--- config.mk ---
export PLATFORM = ihp-sg13g2
export DESIGN_NAME = axi_stream_remove_header
export DESIGN_NICKNAME = d
export VERILOG_FILES = /design/src/rtl/axi_stream_remove_header.sv
export SDC_FILE = /design/constraint.sdc
export NUM_CORES = 1
export LEC_CHECK = 0
export BUFFER_PORTS_ARGS = -buffer_cell sg13g2_buf_2
export CAP_MARGIN = 25
export CORE_MARGIN = 20
export CORE_UTILIZATION = 42
export CTS_BUF_LIST = sg13g2_buf_16
export CTS_CLUSTER_DIAMETER = 50
export DETAILED_ROUTE_END_ITERATION = 12
export PLACE_DENSITY = 0.68
export SKIP_LAST_GASP = 1
export SYNTH_ARGS = -nofsm -noshare
export SYNTH_HDL_FRONTEND = slang
export SYNTH_SLANG_ARGS = --single-unit
--- constraint.sdc ---
create_clock -name clk -period 2.6 [get_ports clk]
set_input_delay 0.26 -clock clk [delete_from_list [all_inputs] [get_ports clk]]
set_output_delay 0.26 -clock clk [all_outputs]
set_load 0.05 [all_outputs]
--- src/rtl/axi_stream_remove_header.sv ---
// axi_stream_remove_header: strips a per-frame count of leading bytes from
// an AXI-Stream frame and re-packs the remaining bytes MSB-first so that
// every non-final output beat is full. The output stage is registered and
// sustains one beat per cycle.
module axi_stream_remove_header #(
    parameter int DATA_WD      = 32,
    parameter int DATA_BYTE_WD = DATA_WD / 8,
    parameter int BYTE_CNT_WD  = $clog2(DATA_BYTE_WD)
) (
    input  logic                    clk,
    input  logic                    rst,
    input  logic                    valid_in,
    input  logic [DATA_WD-1:0]      data_in,
    input  logic [DATA_BYTE_WD-1:0] keep_in,
    input  logic                    last_in,
    input  logic [BYTE_CNT_WD:0]    byte_remove_cnt,
    output logic                    ready_in,
    output logic                    valid_out,
    output logic [DATA_WD-1:0]      data_out,
    output logic [DATA_BYTE_WD-1:0] keep_out,
    output logic                    last_out,
    input  logic                    ready_out
);
    // Byte counts reach residue (<= N-1) plus one beat (<= N), so two
    // extra bits over the byte index cover every intermediate total.
    localparam int                CNT_WD = BYTE_CNT_WD + 2;
    localparam logic [CNT_WD-1:0] FULL   = CNT_WD'(DATA_BYTE_WD);

    typedef enum logic [1:0] {S_FIRST, S_STREAM, S_FLUSH} state_t;

    state_t                  state, state_nxt;
    logic [DATA_WD-1:0]      res_data, res_data_nxt;   // MSB-aligned, zero padded
    logic [CNT_WD-1:0]       res_cnt, res_cnt_nxt;

    logic                    out_free, accept;
    logic [DATA_WD-1:0]      beat_mask, beat_sh;
    logic [CNT_WD-1:0]       n_in, r_clamp, drop, total, remain;
    logic [2*DATA_WD-1:0]    merged;

    logic                    load, load_last;
    logic [DATA_WD-1:0]      load_data;
    logic [DATA_BYTE_WD-1:0] load_keep;

    // Leading-ones keep mask for a beat carrying cnt bytes.
    function automatic logic [DATA_BYTE_WD-1:0] lead_ones(input logic [CNT_WD-1:0] cnt);
        logic [DATA_BYTE_WD-1:0] m;
        m = '0;
        for (int j = 0; j < DATA_BYTE_WD; j++)
            if (CNT_WD'(DATA_BYTE_WD - 1 - j) < cnt) m[j] = 1'b1;
        return m;
    endfunction

    // Output register is free when empty or being drained this cycle.
    assign out_free = !valid_out || ready_out;
    assign ready_in = !rst && (state != S_FLUSH) && out_free;
    assign accept   = valid_in && ready_in;

    // Mask invalid bytes, strip the head bytes and append the beat behind the residue.
    always_comb begin
        beat_mask = '0;
        n_in      = '0;
        for (int j = 0; j < DATA_BYTE_WD; j++) begin
            if (keep_in[j]) begin
                beat_mask[j*8 +: 8] = data_in[j*8 +: 8];
                n_in = n_in + CNT_WD'(1);
            end
        end
        r_clamp = (CNT_WD'(byte_remove_cnt) > FULL) ? FULL : CNT_WD'(byte_remove_cnt);
        drop    = '0;
        if (state == S_FIRST)
            drop = (r_clamp < n_in) ? r_clamp : n_in;
        beat_sh = beat_mask << {drop, 3'b000};
        total   = res_cnt + n_in - drop;
        remain  = total - FULL;
        merged  = {res_data, {DATA_WD{1'b0}}}
                | ({beat_sh, {DATA_WD{1'b0}}} >> {res_cnt, 3'b000});
    end

    // Next state, residue update and the beat to load into the output register.
    always_comb begin
        state_nxt    = state;
        res_data_nxt = res_data;
        res_cnt_nxt  = res_cnt;
        load         = 1'b0;
        load_data    = merged[2*DATA_WD-1 -: DATA_WD];
        load_keep    = '1;
        load_last    = 1'b0;
        case (state)
            S_FLUSH: begin
                if (out_free) begin
                    load         = 1'b1;
                    load_data    = res_data;
                    load_keep    = lead_ones(res_cnt);
                    load_last    = 1'b1;
                    res_data_nxt = '0;
                    res_cnt_nxt  = '0;
                    state_nxt    = S_FIRST;
                end
            end
            default: begin
                if (accept) begin
                    state_nxt = last_in ? S_FIRST : S_STREAM;
                    if (total >= FULL) begin
                        // A full beat is ready; the remainder stays behind.
                        load         = 1'b1;
                        res_data_nxt = merged[DATA_WD-1:0];
                        res_cnt_nxt  = remain;
                        if (last_in) begin
                            if (remain != '0) state_nxt = S_FLUSH;
                            else              load_last = 1'b1;
                        end
                    end else if (last_in) begin
                        // Short tail: emit as partial beat, or drop an empty frame.
                        load         = (total != '0);
                        load_keep    = lead_ones(total);
                        load_last    = 1'b1;
                        res_data_nxt = '0;
                        res_cnt_nxt  = '0;
                    end else begin
                        res_data_nxt = merged[2*DATA_WD-1 -: DATA_WD];
                        res_cnt_nxt  = total;
                    end
                end
            end
        endcase
    end

    // FSM state and residue registers.
    always_ff @(posedge clk) begin
        if (rst) begin
            state    <= S_FIRST;
            res_data <= '0;
            res_cnt  <= '0;
        end else begin
            state    <= state_nxt;
            res_data <= res_data_nxt;
            res_cnt  <= res_cnt_nxt;
        end
    end

    // Output register: reloads whenever freed, holds while stalled.
    always_ff @(posedge clk) begin
        if (rst) begin
            valid_out <= 1'b0;
            data_out  <= '0;
            keep_out  <= '0;
            last_out  <= 1'b0;
        end else if (out_free) begin
            valid_out <= load;
            if (load) begin
                data_out <= load_data;
                keep_out <= load_keep;
                last_out <= load_last;
            end
        end
    end
endmodule
--- ihp-sg13g2_excerpts/config.mk ---
# Excerpt of ihp-sg13g2/config.mk
# A value set with ?= is a default, which the design's own settings replace.
export DONT_USE_CELLS += \
sg13g2_lgcp_1 \
sg13g2_sighold \
sg13g2_slgcp_1 \
sg13g2_dfrbp_2
export IO_PLACER_V ?= Metal2
export IO_PLACER_H ?= Metal3
export CORE_MARGIN ?= 17.5
export PLACE_DENSITY ?= 0.65
export MIN_ROUTING_LAYER    ?= Metal2
export MAX_ROUTING_LAYER    ?= Metal5
--- ihp-sg13g2_excerpts/tech.lef ---
# Excerpt of ihp-sg13g2/lef/sg13g2_tech.lef
LAYER Metal2
  TYPE ROUTING ;
  DIRECTION VERTICAL ;
  PITCH 0.48 ;
  WIDTH 0.20 ;
END Metal2
LAYER Metal3
  TYPE ROUTING ;
  DIRECTION HORIZONTAL ;
  PITCH 0.42 ;
  WIDTH 0.20 ;
END Metal3
LAYER Metal4
  TYPE ROUTING ;
  DIRECTION VERTICAL ;
  PITCH 0.48 ;
  WIDTH 0.20 ;
END Metal4
LAYER Metal5
  TYPE ROUTING ;
  DIRECTION HORIZONTAL ;
  PITCH 0.42 ;
  WIDTH 0.20 ;
END Metal5
# Excerpt of ihp-sg13g2/lef/sg13g2_stdcell.lef
SITE CoreSite
  CLASS CORE ;
  SIZE 0.48 BY 3.78 ;
END CoreSite
--- ihp-sg13g2_excerpts/setRC.tcl ---
# Excerpt of ihp-sg13g2/setRC.tcl
# kohm/um and pF/um, for estimates until the routed wires are extracted.
set_layer_rc -layer Metal2 -resistance 2.53519E-03 -capacitance 1.69121E-04
set_layer_rc -layer Metal3 -resistance 1.54329E-03 -capacitance 1.82832E-04
set_layer_rc -layer Metal4 -resistance 6.31424E-04 -capacitance 1.66454E-04
set_layer_rc -layer Metal5 -resistance 6.84051E-04 -capacitance 8.57431E-05
set_wire_rc -signal -resistance 2.07259E-03 -capacitance 1.73072E-04
set_wire_rc -clock -resistance 2.48603E-03 -capacitance 1.44812E-04
--- ihp-sg13g2_excerpts/cells.lib ---
/* Parts of the Liberty data used for synthesis and timing (excerpt, values as in the source).
   Cells: for some kinds of gate, the type with the most total area after synthesis of run 1. Some
   cells of the worst setup path after layout of run 1 are included. Some of that path's arcs have
   their delay table, in full. Where several tables fit an arc's edges, the slowest sets its delay;
   tables that set no delay on this path are left out. Other cells, attributes and tables are
   omitted. */
/* ihp-sg13g2/lib/sg13g2_stdcell_typ_1p20V_25C.lib */
library (sg13g2_stdcell_typ_1p20V_25C) {
  delay_model : table_lookup;
  capacitive_load_unit (1,pf);
  leakage_power_unit : "1pW";
  time_unit : "1ns";
  voltage_unit : "1V";
  nom_temperature : 25;
  nom_voltage : 1.2;
  operating_conditions (sg13g2_stdcell_typ_1p20V_25C) {
    process : 1;
    temperature : 25;
    voltage : 1.2;
  }
  lu_table_template (TIMING_DELAY_7x7ds1) {
    variable_1 : input_net_transition;
    variable_2 : total_output_net_capacitance;
  }
  cell (sg13g2_a221oi_1) {
    area : 14.5152;
    cell_leakage_power : 157.856;
    pin (Y) {
      direction : "output";
      function : "!((A1*A2)+(B1*B2)+C1)";
      timing () {
        related_pin : "B2";
        timing_sense : negative_unate;
        timing_type : combinational;
        when : "(A1 * !A2 * B1 * !C1)";
        cell_rise (TIMING_DELAY_7x7ds1) {
          index_1 ("0.0186, 0.0966, 0.174, 0.3294, 0.6408, 1.263, 2.5074");
          index_2 ("0.001, 0.0234, 0.039, 0.0648, 0.108, 0.18, 0.3");
          values ( \
            "0.107336, 0.3069, 0.444153, 0.670791, 1.05023, 1.68157, 2.73412", \
            "0.136267, 0.33759, 0.475176, 0.70241, 1.08132, 1.71433, 2.76564", \
            "0.157489, 0.364341, 0.502094, 0.729024, 1.10886, 1.74051, 2.79396", \
            "0.190059, 0.415989, 0.55627, 0.784059, 1.16386, 1.79589, 2.8489", \
            "0.23475, 0.5061, 0.657984, 0.894278, 1.27707, 1.90975, 2.9628", \
            "0.292029, 0.639331, 0.81966, 1.08393, 1.48967, 2.13348, 3.18669", \
            "0.375875, 0.83052, 1.06028, 1.38107, 1.84952, 2.54799, 3.6347" \
          );
        }
      }
    }
    pin (A1) {
      direction : "input";
      capacitance : 0.00296655;
    }
    pin (A2) {
      direction : "input";
      capacitance : 0.00300247;
    }
    pin (B1) {
      direction : "input";
      capacitance : 0.00292453;
    }
    pin (B2) {
      direction : "input";
      capacitance : 0.00302059;
    }
    pin (C1) {
      direction : "input";
      capacitance : 0.0028559;
    }
  }
  cell (sg13g2_buf_1) {
    area : 7.2576;
    pin (X) {
      direction : "output";
      function : "A";
      timing () {
        related_pin : "A";
        timing_sense : positive_unate;
        timing_type : combinational;
        cell_fall (TIMING_DELAY_7x7ds1) {
          index_1 ("0.0186, 0.0966, 0.174, 0.3294, 0.6408, 1.263, 2.5074");
          index_2 ("0.001, 0.0234, 0.039, 0.0648, 0.108, 0.18, 0.3");
          values ( \
            "0.0526983, 0.107891, 0.142774, 0.200168, 0.296146, 0.455843, 0.722237", \
            "0.0854813, 0.142136, 0.177085, 0.234525, 0.330515, 0.491617, 0.756459", \
            "0.105421, 0.163464, 0.198522, 0.256115, 0.352066, 0.511884, 0.778005", \
            "0.132725, 0.194589, 0.229552, 0.287209, 0.383192, 0.54323, 0.809102", \
            "0.16867, 0.237272, 0.27227, 0.32979, 0.425438, 0.585066, 0.851331", \
            "0.212305, 0.292907, 0.329177, 0.387075, 0.482603, 0.641712, 0.908017", \
            "0.262584, 0.362418, 0.402889, 0.463657, 0.559591, 0.719389, 0.985341" \
          );
        }
      }
    }
    pin (A) {
      direction : "input";
      capacitance : 0.00226339;
    }
  }
  cell (sg13g2_dfrbpq_1) {
    area : 48.9888;
    cell_leakage_power : 510.516;
    pin (Q) {
      direction : "output";
      function : "IQ";
    }
    pin (CLK) {
      direction : "input";
      capacitance : 0.00276968;
    }
    pin (D) {
      direction : "input";
      capacitance : 0.00141962;
    }
    pin (RESET_B) {
      direction : "input";
      capacitance : 0.00508666;
    }
    ff (IQ,IQN) {
      clear : "RESET_B'";
      clocked_on : "CLK";
      next_state : "D";
    }
  }
  cell (sg13g2_mux2_1) {
    area : 18.144;
    cell_leakage_power : 246.339;
    pin (X) {
      direction : "output";
      function : "(!S*A0)+(S*A1)";
    }
    pin (A0) {
      direction : "input";
      capacitance : 0.00278055;
    }
    pin (A1) {
      direction : "input";
      capacitance : 0.00288461;
    }
    pin (S) {
      direction : "input";
      capacitance : 0.00505031;
    }
  }
  cell (sg13g2_nand4_1) {
    area : 10.8864;
    pin (Y) {
      direction : "output";
      function : "!(A*B*C*D)";
      timing () {
        related_pin : "D";
        timing_sense : negative_unate;
        timing_type : combinational;
        cell_fall (TIMING_DELAY_7x7ds1) {
          index_1 ("0.0186, 0.0966, 0.174, 0.3294, 0.6408, 1.263, 2.5074");
          index_2 ("0.001, 0.0234, 0.039, 0.0648, 0.108, 0.18, 0.3");
          values ( \
            "0.0829563, 0.26089, 0.383439, 0.585524, 0.924268, 1.4886, 2.429", \
            "0.108794, 0.289985, 0.412895, 0.615797, 0.954387, 1.51909, 2.45905", \
            "0.1265, 0.313436, 0.436884, 0.639755, 0.978807, 1.54337, 2.48389", \
            "0.15249, 0.354015, 0.480567, 0.684932, 1.02435, 1.58912, 2.53059", \
            "0.187634, 0.422377, 0.557601, 0.77073, 1.11463, 1.68012, 2.62139", \
            "0.228723, 0.531543, 0.685669, 0.918641, 1.28188, 1.86062, 2.80524", \
            "0.284925, 0.693449, 0.885356, 1.15815, 1.56272, 2.18255, 3.1595" \
          );
        }
      }
    }
    pin (A) {
      direction : "input";
      capacitance : 0.00287103;
    }
    pin (B) {
      direction : "input";
      capacitance : 0.00301034;
    }
    pin (C) {
      direction : "input";
      capacitance : 0.00302907;
    }
    pin (D) {
      direction : "input";
      capacitance : 0.00299934;
    }
  }
  cell (sg13g2_nor2_1) {
    area : 7.2576;
    cell_leakage_power : 82.9235;
    pin (Y) {
      direction : "output";
      function : "!(A+B)";
    }
    pin (A) {
      direction : "input";
      capacitance : 0.00304068;
    }
    pin (B) {
      direction : "input";
      capacitance : 0.00291906;
    }
  }
  cell (sg13g2_o21ai_1) {
    area : 9.072;
    cell_leakage_power : 126.64;
    pin (Y) {
      direction : "output";
      function : "!((A1+A2)*B1)";
    }
    pin (A1) {
      direction : "input";
      capacitance : 0.00337155;
    }
    pin (A2) {
      direction : "input";
      capacitance : 0.0033406;
    }
    pin (B1) {
      direction : "input";
      capacitance : 0.00320963;
    }
  }
}
After elaboration in Yosys (flattened, before gate mapping)
Index checks and enable logic that the tools add are counted.
{"block": "totals", "regBits": 76, "out_inout_bits": 39}
{"block": "op_classes", "addsub": 6, "bitwise_logic": 1, "eq_ne": 3, "reduce_logical": 12, "n_mux": 52, "order_cmp": 11, "n_shift": 2}
{"op": "32-bit 2-to-1 mux", "n": 6}
{"op": "64-bit OR", "n": 1}
{"op": "64-bit by 7-bit >> shifter with 64-bit output", "n": 1}
{"op": "4-bit 2-to-1 mux", "n": 14}
{"op": "8-bit 2-to-1 mux", "n": 4}
{"op": "32-bit by 7-bit << shifter with 32-bit output", "n": 1}
{"op": "1-bit 2-to-1 mux", "n": 21}
{"op": "1-bit by 4-bit < comparator with 1-bit output, first input constant", "n": 4}
{"op": "2-bit by 4-bit < comparator with 1-bit output, first input constant", "n": 4}
{"op": "4-bit by 1-bit adder with 4-bit output, second input constant", "n": 3}
{"op": "2-bit 2-to-1 mux", "n": 6}
{"op": "4-bit nonzero test", "n": 2}
{"op": "4-bit adder", "n": 1}
{"op": "4-bit by 3-bit >= comparator with 1-bit output, second input constant", "n": 1}
{"op": "3-bit by 4-bit < comparator with 1-bit output", "n": 1}
{"op": "2-bit inequality test, second input constant", "n": 2}
{"op": "2-bit AND reduction", "n": 2}
{"op": "4-bit by 3-bit subtractor with 4-bit output, second input constant", "n": 1}
{"op": "4-bit subtractor", "n": 1}
{"op": "3-bit > comparator, second input constant", "n": 1}
{"op": "1-bit logical AND", "n": 3}
{"op": "3-bit 2-to-1 mux", "n": 1}
{"op": "2-bit equality test, second input constant", "n": 1}
{"op": "1-bit logical NOT", "n": 2}
{"op": "3 further kinds", "n": 3}

Longest topological paths before layout
Gate-level depths: netlist of run 1.
{"block": "depth", "depth_word": 18, "depth_mapped": 14, "ltp_nobuf": 9}

Worst setup path after synthesis of run 1
OpenSTA, ideal clock, no wires.
{"block": "synth_timing", "path_kind": "register to register", "start": "reg valid_out", "end": "reg data_out[30]", "stages_incl_launch_ff": 11, "setup_ns": 0.126, "period_less_slack_ns": 2.046, "path_slack_ns": 0.554, "arrival_ns": 1.921, "cell_sequence": "dfrbpq_1 nor2b_1 nor3_1 and2_1 buf_1 nand4_1 and3_1 buf_4 buf_8 a221oi_1 nor3_1"}
{"block": "synth_between", "elab_chain_len": 7, "elab_cells_between_ends": 8, "cone_classes": "mux (3); reduce/logical (5)"}
{"item": "start: declaration", "line_no": "18", "source": "output logic valid_out,"}
{"item": "start signal: assignment", "line_no": "149", "source": "valid_out <= load;"}
{"item": "1-bit logical NOT", "line_no": "54", "source": "assign out_free = !valid_out || ready_out;"}
{"item": "1-bit logical OR", "line_no": "54"}
{"item": "1-bit logical AND", "line_no": "55", "source": "assign ready_in = !rst && (state != S_FLUSH) && out_free;"}
{"item": "net ready_in", "line_no": "17", "source": "output logic ready_in,"}
{"item": "1-bit logical AND", "line_no": "56", "source": "assign accept = valid_in && ready_in;"}
{"item": "1-bit 2-to-1 mux", "line_no": "101", "source": "if (accept) begin"}
{"item": "1-bit 2-to-1 mux", "line_no": "88", "source": "case (state)"}
{"item": "2-bit AND reduction (no line)"}
{"item": "end signal: assignment", "line_no": "151", "source": "data_out <= load_data;"}
{"item": "end: declaration", "line_no": "19", "source": "output logic [DATA_WD-1:0] data_out,"}
The timed path passes the listed nets, and every way through them passes these cells.
A chain may end at the register's enable or synchronous reset.

Final worst setup path of run 1
{"block": "layout_timing", "start": "in keep_in[0]", "end": "reg res_data[9]"}
{"block": "layout_between", "elab_chain_len": 17, "elab_cells_between_ends": 21, "cone_classes": "add/sub (5); order compare (2); shift (2); mux (11); bitwise (1)"}
{"item": "start: declaration", "line_no": "14", "source": "input logic [DATA_BYTE_WD-1:0] keep_in,"}
{"item": "1-bit 2-to-1 mux", "line_no": "63", "source": "if (keep_in[j]) begin"}
{"item": "4-bit by 1-bit adder with 4-bit output", "line_no": "65", "source": "n_in = n_in + CNT_WD'(1);"}
{"item": "4-bit 2-to-1 mux", "line_no": "63"}
{"item": "4-bit by 1-bit adder with 4-bit output", "line_no": "65"}
{"item": "4-bit 2-to-1 mux", "line_no": "63"}
{"item": "4-bit by 1-bit adder with 4-bit output", "line_no": "65"}
{"item": "4-bit 2-to-1 mux", "line_no": "63"}
{"item": "3-bit by 4-bit < comparator with 1-bit output", "line_no": "71", "source": "drop = (r_clamp < n_in) ? r_clamp : n_in;"}
{"item": "4-bit 2-to-1 mux", "line_no": "71"}
{"item": "4-bit 2-to-1 mux", "line_no": "70", "source": "if (state == S_FIRST)"}
{"item": "32-bit by 7-bit << shifter with 32-bit output", "line_no": "72", "source": "beat_sh = beat_mask << {drop, 3'b000};"}
{"item": "64-bit by 7-bit >> shifter with 64-bit output", "line_no": "76", "source": "| ({beat_sh, {DATA_WD{1'b0}}} >> {res_cnt, 3'b000});"}
{"item": "64-bit OR", "line_no": "76"}
{"item": "32-bit 2-to-1 mux", "line_no": "112", "source": "end else if (last_in) begin"}
{"item": "32-bit 2-to-1 mux *", "line_no": "103", "source": "if (total >= FULL) begin"}
{"item": "32-bit 2-to-1 mux *", "line_no": "101"}
{"item": "32-bit 2-to-1 mux *", "line_no": "88"}
{"item": "end signal: assignment", "line_no": "136", "source": "res_data <= res_data_nxt;"}
{"item": "end: declaration", "line_no": "32", "source": "logic [DATA_WD-1:0] res_data, res_data_nxt;"}
Every way passes the cells marked *; elsewhere a longest branch is shown, timed or not. The select of a mux whose other input is x is not followed.

Cells and area after synthesis of run 1, for the excerpt's cell types
{"cell": "dfrbpq_1", "n": 76, "total_area_um2": 3723.1}
{"cell": "mux2_1", "n": 50, "total_area_um2": 907.2}
{"cell": "nor2_1", "n": 110, "total_area_um2": 798.3}
{"cell": "a221oi_1", "n": 52, "total_area_um2": 754.8}
{"cell": "o21ai_1", "n": 71, "total_area_um2": 644.1}
{"cell": "buf_1", "n": 82, "total_area_um2": 595.1}
{"cell": "nand4_1", "n": 36, "total_area_um2": 391.9}
{"cell": "other types (25)", "n": 497, "total_area_um2": 4810.6}
{"cell": "total", "n": 974, "total_area_um2": 12625.2}

Cell delays on the worst setup path of the routed design of run 1
Extracted parasitics: loads include the wires, and delays are computed at the effective capacitance, not at the whole load.
{"block": "layout_path_start", "path_kind": "input to register", "input_arrival_ns": 0.2600}
{"cell": "buf_2", "pins": "A to X", "edges": "rise to rise", "input_wire_delay_ns": 0.0000, "input_slew_ns": 0.0001, "output_load_pF": 0.0210, "arc_delay_ns": 0.0776}
{"cell": "buf_1", "pins": "A to X", "edges": "rise to rise", "input_wire_delay_ns": 0.0002, "input_slew_ns": 0.0520, "output_load_pF": 0.0330, "arc_delay_ns": 0.1563}
{"cell": "xor2_1", "pins": "A to X", "edges": "rise to rise", "input_wire_delay_ns": 0.0005, "input_slew_ns": 0.1399, "output_load_pF": 0.0196, "arc_delay_ns": 0.2328}
{"cell": "nand2b_1", "pins": "B to Y", "edges": "rise to fall", "input_wire_delay_ns": 0.0001, "input_slew_ns": 0.1895, "output_load_pF": 0.0043, "arc_delay_ns": 0.0958}
{"cell": "a221oi_1", "pins": "A2 to Y", "edges": "fall to rise", "input_wire_delay_ns": 0.0000, "input_slew_ns": 0.0569, "output_load_pF": 0.0138, "arc_delay_ns": 0.2482}
{"cell": "a21oi_2", "pins": "B1 to Y", "edges": "rise to fall", "input_wire_delay_ns": 0.0003, "input_slew_ns": 0.2328, "output_load_pF": 0.0374, "arc_delay_ns": 0.1487}
{"cell": "buf_8", "pins": "A to X", "edges": "fall to fall", "input_wire_delay_ns": 0.0010, "input_slew_ns": 0.1482, "output_load_pF": 0.0080, "arc_delay_ns": 0.1193}
{"cell": "buf_1", "pins": "A to X", "edges": "fall to fall", "input_wire_delay_ns": 0.0001, "input_slew_ns": 0.0240, "output_load_pF": 0.0386, "arc_delay_ns": 0.1441}
{"cell": "buf_2", "pins": "A to X", "edges": "fall to fall", "input_wire_delay_ns": 0.0002, "input_slew_ns": 0.1244, "output_load_pF": 0.0204, "arc_delay_ns": 0.1328}
{"cell": "nand4_1", "pins": "B to Y", "edges": "fall to rise", "input_wire_delay_ns": 0.0002, "input_slew_ns": 0.0456, "output_load_pF": 0.0043, "arc_delay_ns": 0.0512}
{"cell": "nand4_1", "pins": "D to Y", "edges": "rise to fall", "input_wire_delay_ns": 0.0000, "input_slew_ns": 0.0518, "output_load_pF": 0.0334, "arc_delay_ns": 0.3508}
{"cell": "a221oi_1", "pins": "B2 to Y", "edges": "fall to rise", "input_wire_delay_ns": 0.0012, "input_slew_ns": 0.3834, "output_load_pF": 0.0091, "arc_delay_ns": 0.2826}
{"cell": "nor2b_1", "pins": "B_N to Y", "edges": "rise to rise", "input_wire_delay_ns": 0.0001, "input_slew_ns": 0.2100, "output_load_pF": 0.0042, "arc_delay_ns": 0.1531}
{"cell": "a221oi_1", "pins": "B2 to Y", "edges": "rise to fall", "input_wire_delay_ns": 0.0000, "input_slew_ns": 0.0596, "output_load_pF": 0.0025, "arc_delay_ns": 0.0722}
{"block": "layout_path_end", "arrival_ns": 2.5294, "t_required_ns": 2.6786, "path_slack_ns": 0.1492}

==> impl_metrics.env, run 1 <==
export IMPL_tightestPinTransition_ps=484
export IMPL_p_leak_nw=964
export IMPL_dpl_hpwl_um=30000
export IMPL_gr_max_usage_layer="Metal2"
export IMPL_multiInputGateArea_mm2=0.00785
export IMPL_setup_viol=0
export IMPL_maxSlewViolCount=0
export IMPL_cp_max_fo=8
export IMPL_routed_wl_um=36300
export IMPL_root_buffer="buf_16"
export IMPL_syn_inst=974
export IMPL_clock_fmax_mhz=408
export IMPL_post_place_ws_ps=-82.0
export IMPL_start_util=0.430
export IMPL_vdd_drop_max_mv=6.98
export IMPL_synth_seq_cells=76
export IMPL_clkLatencyLatePin_ps=220
export IMPL_path_class="in -> reg"
export IMPL_grt_max_degree=17
export IMPL_crit_path_end_kind="flop"
export IMPL_finalPower_mw=4.38
export IMPL_skew_ps=11.3
export IMPL_holdBufCountCts=0
export IMPL_drive_above_1_share=0.0984
export IMPL_nFillCells=1818
export IMPL_taps=0
export IMPL_drv_fanout=1
export IMPL_grtUsagemetal3=0.177
export IMPL_synth_ff_type="dfrbpq_1"
export IMPL_synthTopCellsByCount="nor2_1, nand2_1, buf_1"
export IMPL_syn_to_final_growth_pct=17.7
export IMPL_place_congestion=0.624
export IMPL_core_mm2=0.0294
export IMPL_final_cell_area_mm2=0.0149
export IMPL_synth_top_area_frac=0.295
export IMPL_grt_use_metal4=0.00756
export IMPL_ant_nets=0
export IMPL_grt_total_usage=0.108
export IMPL_violations="max-fanout violations"
export IMPL_fin_nets=1231
export IMPL_fin_hold_ws_ps=233
export IMPL_cts_clk_slew_worst_paths_ps=30
export IMPL_postPlaceCellArea_mm2=0.0141
export IMPL_synth_area_mm2=0.0126
export IMPL_yosys_warnings=1
export IMPL_antenna_found_initial=0
export IMPL_cts_tree="done"
export IMPL_rsz0062_at_grt="no"
export IMPL_dieWidth_um=213
export IMPL_synthTopCellsByArea="dfrbpq_1, mux2_1, nor2_1, a221oi_1, o21ai_1"
export IMPL_fin_crit_sh=0.943
export IMPL_io_pins=83
export IMPL_placed_cells=1168
export IMPL_status="finished with violations"
export IMPL_synth_seq_area_share=0.295
export IMPL_cp_required_ps=2680
export IMPL_antenna_cells=0
export IMPL_period_needed_ps=2450
export IMPL_numCtsBuffers=17
export IMPL_grtUsagemetal2=0.255
export IMPL_cts_buffer_depth=2
export IMPL_overflow=0
export IMPL_slew_headroom=0.807
export IMPL_synth_avg_cell_area_um2=13.0
export IMPL_worstHoldPathType="in -> reg"
export IMPL_register_area_mm2=0.00372
export IMPL_cp_arrival_ps=2530
export IMPL_start_kind="primary input"
export IMPL_hold_viol_final=0
export IMPL_die_area_mm2=0.0455
export IMPL_drv_cap=0
export IMPL_yosysMostFrequentCell="nor2_1"
export IMPL_yosys_area_top_type="dfrbpq_1"
export IMPL_finalWorstSetupSlack_ps=149
export IMPL_grt_pass1_wl_um=55800
export IMPL_port_buffers=82
export IMPL_grt_pass1_vias=8118
export IMPL_first_pass_iters=5
export IMPL_clock_sinks=76
export IMPL_fin_cells=1189
export IMPL_viasPerCell=6.71
export IMPL_drc=0
export IMPL_synth_cell_types=32
export IMPL_power_density_mw_per_mm2=295
export IMPL_rows=45
export IMPL_vias=7979
export IMPL_htree_levels=4
export IMPL_first_iter_violations=571
export IMPL_wire_per_inst_um=30.5
export IMPL_die_h_um=213
[kinds of logic (layout without fill, tap and decap cells)]
logic type	count (synthesis)	in the layout	share of synthesized area
XOR/XNOR	7	7	0.00805
other	1	76	0.000575
AO/OA/AOI/OAI	244	244	0.211
buffers and inverters	123	263	0.0834
AND/OR/NAND/NOR	473	473	0.331
multiplexers	50	50	0.0719
flip-flops	76	76	0.295
[flip-flops by register name (all words and copies together), names as in the netlist]
signal and cells:
last_out 1, res_cnt 4, res_data 32, state 2
data_out 32, keep_out 4, valid_out 1
[timing repair]
item                       4_1_cts  5_1_grt
resized for setup                0        1
setup endpoints to repair        0        5
setup buffers                    0        0
[stage by stage]
stage	utilization	setup TNS [ps]
after global placement	0.478	0
after detailed placement	0.478	-353
final	0.505	0
after floorplan	-	0
after CTS	0.505	0
after global routing	0.505	0
[path summary, 6_finish.rpt]
kind	startpoint	to	slack (ps)	depth (start not counted)
hold / removal	rst	valid_out	230	2
setup / recovery	keep_in[0]	res_data[9]	150	14
setup reg to reg	state[0]	res_data[16]	250	11
hold reg to reg	res_data[12]	res_data[12]	290	2
[area by class of cell]
type,count,share of cell area
Inverter,16,0.00586
Clock inverter,4,0.00147
Timing Repair Buffer,226,0.125
Multi-Input combinational cell,774,0.528
Sequential cell,76,0.251
Clock buffer,17,0.0519
Tie cell,76,0.0371
[critical path: stages]
cell      delay, ps
buf_2            80
buf_1           160
xor2_1          230
nand2b_1        100
a221oi_1        250
a21oi_2         150
buf_8           120
buf_1           140
buf_2           130
nand4_1          50
nand4_1         350
a221oi_1        280
nor2b_1         150
a221oi_1         70
[routing by layer]
metal   vias to the layer above  wire length (um)  part of all wire
Metal4                       10              2840             0.078
Metal2                     3693             16700              0.46
Metal3                      345             16700              0.46
Metal1                     3931                 -                 -
Metal5                        -                44            0.0012
[power breakdown]
group	total (mW)	switching (mW)	internal (mW)
logic	1.25	0.811	0.442
clock network	1.34	0.394	0.946
registers	1.79	0.0416	1.75
total	4.38	1.25	3.13
[layout by cell type (no fill, tap or decap), types with 48 or more instances in the layout]
master    synthesis  layout
a21oi_1          61      60
tiehi             1      76
nand3_1          53      53
mux2_1           50      50
nand2_1          87      87
buf_2            12      92
nor2_1          110     110
and2_1           48      48
o21ai_1          71      71
nor3_1           58      58
buf_1            82     130
dfrbpq_1         76      76
a221oi_1         52      52
Power figures use the tool's default switching activity.
==> inputs of run 2 (changes only) <==
Settings changed: CORE_ASPECT_RATIO set to 1.25.
==> impl_metrics.env, run 2 (synthesized netlist as in run 1, its figures left out) <==
export IMPL_cp_endpoint="res_data[9]"
export IMPL_crit_start="keep_in[2]"
export IMPL_port_buffers=82
export IMPL_first_iter_violations=659
export IMPL_postPlaceCellArea_mm2=0.0140
export IMPL_routed_wl_um=35500
export IMPL_root_buffer="buf_16"
export IMPL_worstHoldPathType="in -> reg"
export IMPL_path_class="in -> reg"
export IMPL_clock_fmax_mhz=429
export IMPL_io_pins=83
export IMPL_placed_cells=1163
export IMPL_maxSlewViolCount=0
export IMPL_die_area_mm2=0.0456
export IMPL_nFillCells=1817
export IMPL_cp_arrival_ps=2410
export IMPL_place_congestion=0.548
export IMPL_drv_cap=0
export IMPL_finalWorstSetupSlack_ps=270
export IMPL_htree_levels=4
export IMPL_layout_common_cells="buf_1, nor2_1, buf_2"
export IMPL_ctsResizeCount=0
export IMPL_drv_fanout=1
export IMPL_holdBufCountCts=0
export IMPL_drive_above_1_share=0.0929
export IMPL_ant_nets=0
export IMPL_viasPerCell=6.87
export IMPL_grt_pass1_vias=7825
export IMPL_power_density_mw_per_mm2=294
export IMPL_cts_clk_slew_worst_paths_ps=20
export IMPL_core_mm2=0.0292
export IMPL_cp_required_ps=2680
export IMPL_slew_headroom=0.809
export IMPL_drc=0
export IMPL_tns_ps=0
export IMPL_overflow=0
export IMPL_antenna_cells=0
export IMPL_period_needed_ps=2330
export IMPL_first_pass_iters=5
export IMPL_fin_cells=1184
export IMPL_p_sw_mw=1.23
export IMPL_r2r_end="res_data[28]"
export IMPL_grt_pass1_wl_um=53600
export IMPL_dieWidth_um=195
export IMPL_grt_max_degree=17
export IMPL_cts_buffer_depth=2
export IMPL_taps=0
export IMPL_rsz0062_at_grt="no"
export IMPL_crit_path_end_kind="flop"
export IMPL_fin_nets=1226
export IMPL_vdd_drop_max_mv=8.11
export IMPL_grt_total_usage=0.102
export IMPL_top_regs="data_out x32, res_data x32"
export IMPL_swShare=0.282
export IMPL_p_leak_nw=954
export IMPL_clock_sinks=76
export IMPL_post_place_ws_ps=133
export IMPL_clockPowerShare=0.308
export IMPL_setup_viol=0
export IMPL_status="finished with violations"
export IMPL_violations="max-fanout violations"
export IMPL_final_common_cell="buf_1"
export IMPL_wire_per_inst_um=30.0
export IMPL_rows=50
export IMPL_start_util=0.432
export IMPL_antenna_found_initial=0
export IMPL_tightestPinTransition_ps=478
export IMPL_reg2reg_from="state[0]"
export IMPL_cp_max_fo=8
export IMPL_dpl_hpwl_um=29200
export IMPL_syn_to_final_growth_pct=17.2
export IMPL_vias=8131
export IMPL_final_cell_area_mm2=0.0148
export IMPL_power_frac_comb=0.281
export IMPL_skew_ps=7.82
export IMPL_fin_crit_sh=0.896
export IMPL_reg2reg_depth=10
export IMPL_die_h_um=234
export IMPL_finalPower_mw=4.35
export IMPL_numCtsBuffers=17
export IMPL_pwr_share_seq=0.411
export IMPL_hold_path_depth=2
export IMPL_final_util=0.506
export IMPL_fin_hold_ws_ps=209
export IMPL_clkLatencyLatePin_ps=220
export IMPL_intPower_mw=3.12
export IMPL_r2r_setup_slack_ps=300
export IMPL_start_kind="primary input"
export IMPL_postCtsSetupRepairBufs=0
export IMPL_hold_viol_final=0
export IMPL_cts_tree="done"
[run 2: changes by cell type in the layout (fill, tap and decap cells not counted)]
cell,change
buf_2,-4
buf_4,-2
a21oi_1,+1
a21oi_2,-1
buf_1,+1
[run 2: per-layer routing]
| layer | GRT usage | wire, um | vias to the layer above |
|---|---|---|---|
| Metal2 | 0.252 | 16400 | 3764 |
| Metal3 | 0.163 | 16200 | 421 |
| Metal1 | - | - | 3927 |
| Metal5 | 0 | 132 | - |
| Metal4 | 0.00528 | 2820 | 19 |
[run 2: layout make-up]
cell class              count  area [um2]  share of cell area
repair buffers            221        1800               0.121
clock buffers              17         771              0.0521
multi-input cells         774        7840               0.530
tie cells                  76         552              0.0373
inverters                  16        87.1             0.00589
clock inverters             4        21.8             0.00147
flip-flops and latches     76        3720               0.252
[run 2: critical path: stages]
cell and delay [ps]:
buf_2 90, buf_1 90, nand2_1 70, a221oi_1 210, buf_1 210, nand3_1 100
buf_1 180, buf_1 180, nand3_1 80, mux2_1 100, nand4_1 310, a221oi_1 300
nor2b_1 160, a221oi_1 80
[run 2: worst min-delay path by stage]
stage | startpoint | end | slack, ps
finish | rst | state[1] | 210
global route | rst | res_cnt[0] | 180
CTS | rst | state[1] | 210
detailed placement | res_data[7] | res_data[7] | 290
global placement | res_data[4] | res_data[4] | 290
floorplan | res_data[12] | res_data[12] | 270
[run 2: power groups by stage]
stage | Clock [mW] | Combinational [mW] | Sequential (mW)
3_5_place_dp | 0 | 1.21 | 1.80
3_3_place_gp | 0 | 1.20 | 1.80
5_1_grt | 1.40 | 1.33 | 1.80
6_report | 1.34 | 1.22 | 1.79
4_1_cts | 1.36 | 1.21 | 1.79
2_1_floorplan | 0 | 0.720 | 1.95
==> inputs of run 3 (changes only) <==
Settings changed: BUFFER_PORTS_ARGS -buffer_cell sg13g2_buf_2 to unset, DONT_BUFFER_PORTS set to 1, PLACE_DENSITY 0.68 to 0.65.
==> impl_metrics.env, run 3 (synthesized netlist as in run 1, its figures left out) <==
export IMPL_status="finished with violations"
export IMPL_violations="max-fanout violations"
export IMPL_numCtsBuffers=17
export IMPL_antenna_cells=0
export IMPL_maxSlewViolCount=0
export IMPL_vias=7835
export IMPL_cts_tree="done"
export IMPL_hold_viol_final=0
export IMPL_start_kind="flop"
export IMPL_holdBufCountCts=0
export IMPL_skew_ps=18.0
export IMPL_register_area_mm2=0.00372
export IMPL_grt_pass1_vias=7715
export IMPL_cp_arrival_ps=2450
export IMPL_tns_ps=0
export IMPL_worstHoldPathType="in -> reg"
export IMPL_viasPerCell=7.25
export IMPL_cp_required_ps=2670
export IMPL_clkLatencyLatePin_ps=220
export IMPL_grt_total_usage=0.102
export IMPL_tightestPinTransition_ps=598
export IMPL_postCtsSetupRepairBufs=0
export IMPL_slew_headroom=0.761
export IMPL_ctsResizeCount=0
export IMPL_antenna_found_initial=0
export IMPL_syn_to_final_growth_pct=10.2
export IMPL_overflow=0
export IMPL_multiInputGateArea_mm2=0.00784
export IMPL_setup_viol=0
export IMPL_drive_above_1_share=0.0296
export IMPL_final_common_cell="nor2_1"
export IMPL_drc=0
export IMPL_fin_crit_sh=0.916
export IMPL_rsz0062_at_grt="no"
export IMPL_drv_fanout=1
export IMPL_taps=0
export IMPL_vdd_drop_max_mv=5.11
export IMPL_io_pins=83
export IMPL_power_density_mw_per_mm2=306
export IMPL_ant_nets=0
export IMPL_dieWidth_um=195
export IMPL_dpl_hpwl_um=28600
export IMPL_drv_cap=0
export IMPL_top_regs="data_out x32, res_data x32"
export IMPL_clock_fmax_mhz=420
export IMPL_wire_per_inst_um=32.5
export IMPL_layout_common_cells="nor2_1, buf_1, nand2_1"
export IMPL_cp_max_fo=7
export IMPL_p_leak_nw=1010
export IMPL_path_class="reg -> reg"
export IMPL_grt_max_degree=48
export IMPL_finalPower_mw=4.25
export IMPL_rows=50
export IMPL_htree_levels=4
export IMPL_period_needed_ps=2380
export IMPL_first_pass_iters=5
export IMPL_port_buffers=0
export IMPL_die_h_um=234
export IMPL_clock_sinks=76
export IMPL_grt_pass1_wl_um=53300
export IMPL_root_buffer="buf_16"
export IMPL_start_util=0.432
export IMPL_crit_path_end_kind="flop"
export IMPL_cts_buffer_depth=2
export IMPL_nFillCells=1795
export IMPL_die_area_mm2=0.0456
export IMPL_fin_hold_ws_ps=105
export IMPL_fin_nets=1123
export IMPL_cts_clk_slew_worst_paths_ps=20
export IMPL_place_congestion=0.541
export IMPL_core_mm2=0.0292
export IMPL_first_iter_violations=605
export IMPL_routed_wl_um=35200
-- run 3: changes by cell type in the layout (fill, tap and decap cells not counted), sizes merged --
cell and change:
buf -103
-- run 3: critical path, cell delays in order, from the launching register on --
cell,delay [ps]
dfrbpq_1,200
or2_1,220
nor2_1,280
nand3_1,330
buf_1,200
nand3_1,80
mux2_1,100
nand4_1,320
a221oi_1,290
nor2b_1,150
a221oi_1,70
-- run 3: path summary, 6_finish.rpt --
| check | start | to | slack (ps) | cells after the start |
|---|---|---|---|---|
| worst max-delay path | state[0] | res_data[9] | 220 | 10 |
| worst min-delay path | rst | keep_out[0] | 110 | 1 |
| worst max register to register | state[0] | res_data[9] | 220 | 10 |
| worst min register to register | res_data[12] | res_data[12] | 300 | 2 |
-- run 3: report_power, final --
part | total [mW] | switching (mW) | internal, mW
combinational | 0.950 | 0.585 | 0.365
clock | 1.34 | 0.397 | 0.946
sequential | 1.96 | 0.212 | 1.75
total | 4.25 | 1.19 | 3.06
-- run 3: area by class of cell --
class                           count  share of cell area
Multi-Input combinational cell    774               0.564
Sequential cell                    76               0.268
Timing Repair Buffer              118              0.0661
Clock buffer                       17              0.0554
Tie cell                           76              0.0396
Inverter                           16             0.00626
Clock inverter                      4             0.00156
-- run 3: metal layers --
| layer | wire length, um | part of all wire | vias up | GRT usage |
|---|---|---|---|---|
| Metal1 | - | - | 3721 | - |
| Metal2 | 16000 | 0.46 | 3712 | 0.247 |
| Metal3 | 16300 | 0.46 | 383 | 0.164 |
| Metal4 | 2700 | 0.077 | 19 | 0.00607 |
| Metal5 | 160 | 0.0045 | - | 0.000607 |
-- run 3: through the flow --
| stage | setup WS (ps) | cells | instance area [um2] | utilization |
|---|---|---|---|---|
| 2_1_floorplan | 554 | 1049 | 13200 | - |
| 4_1_cts | 299 | 1081 | 13900 | 0.476 |
| 3_3_place_gp | 185 | 1060 | 13100 | 0.449 |
| 3_5_place_dp | 194 | 1060 | 13100 | 0.449 |
| 6_report | 218 | 1081 | 13900 | 0.476 |
| 5_1_grt | 49.2 | 1081 | 13900 | 0.476 |
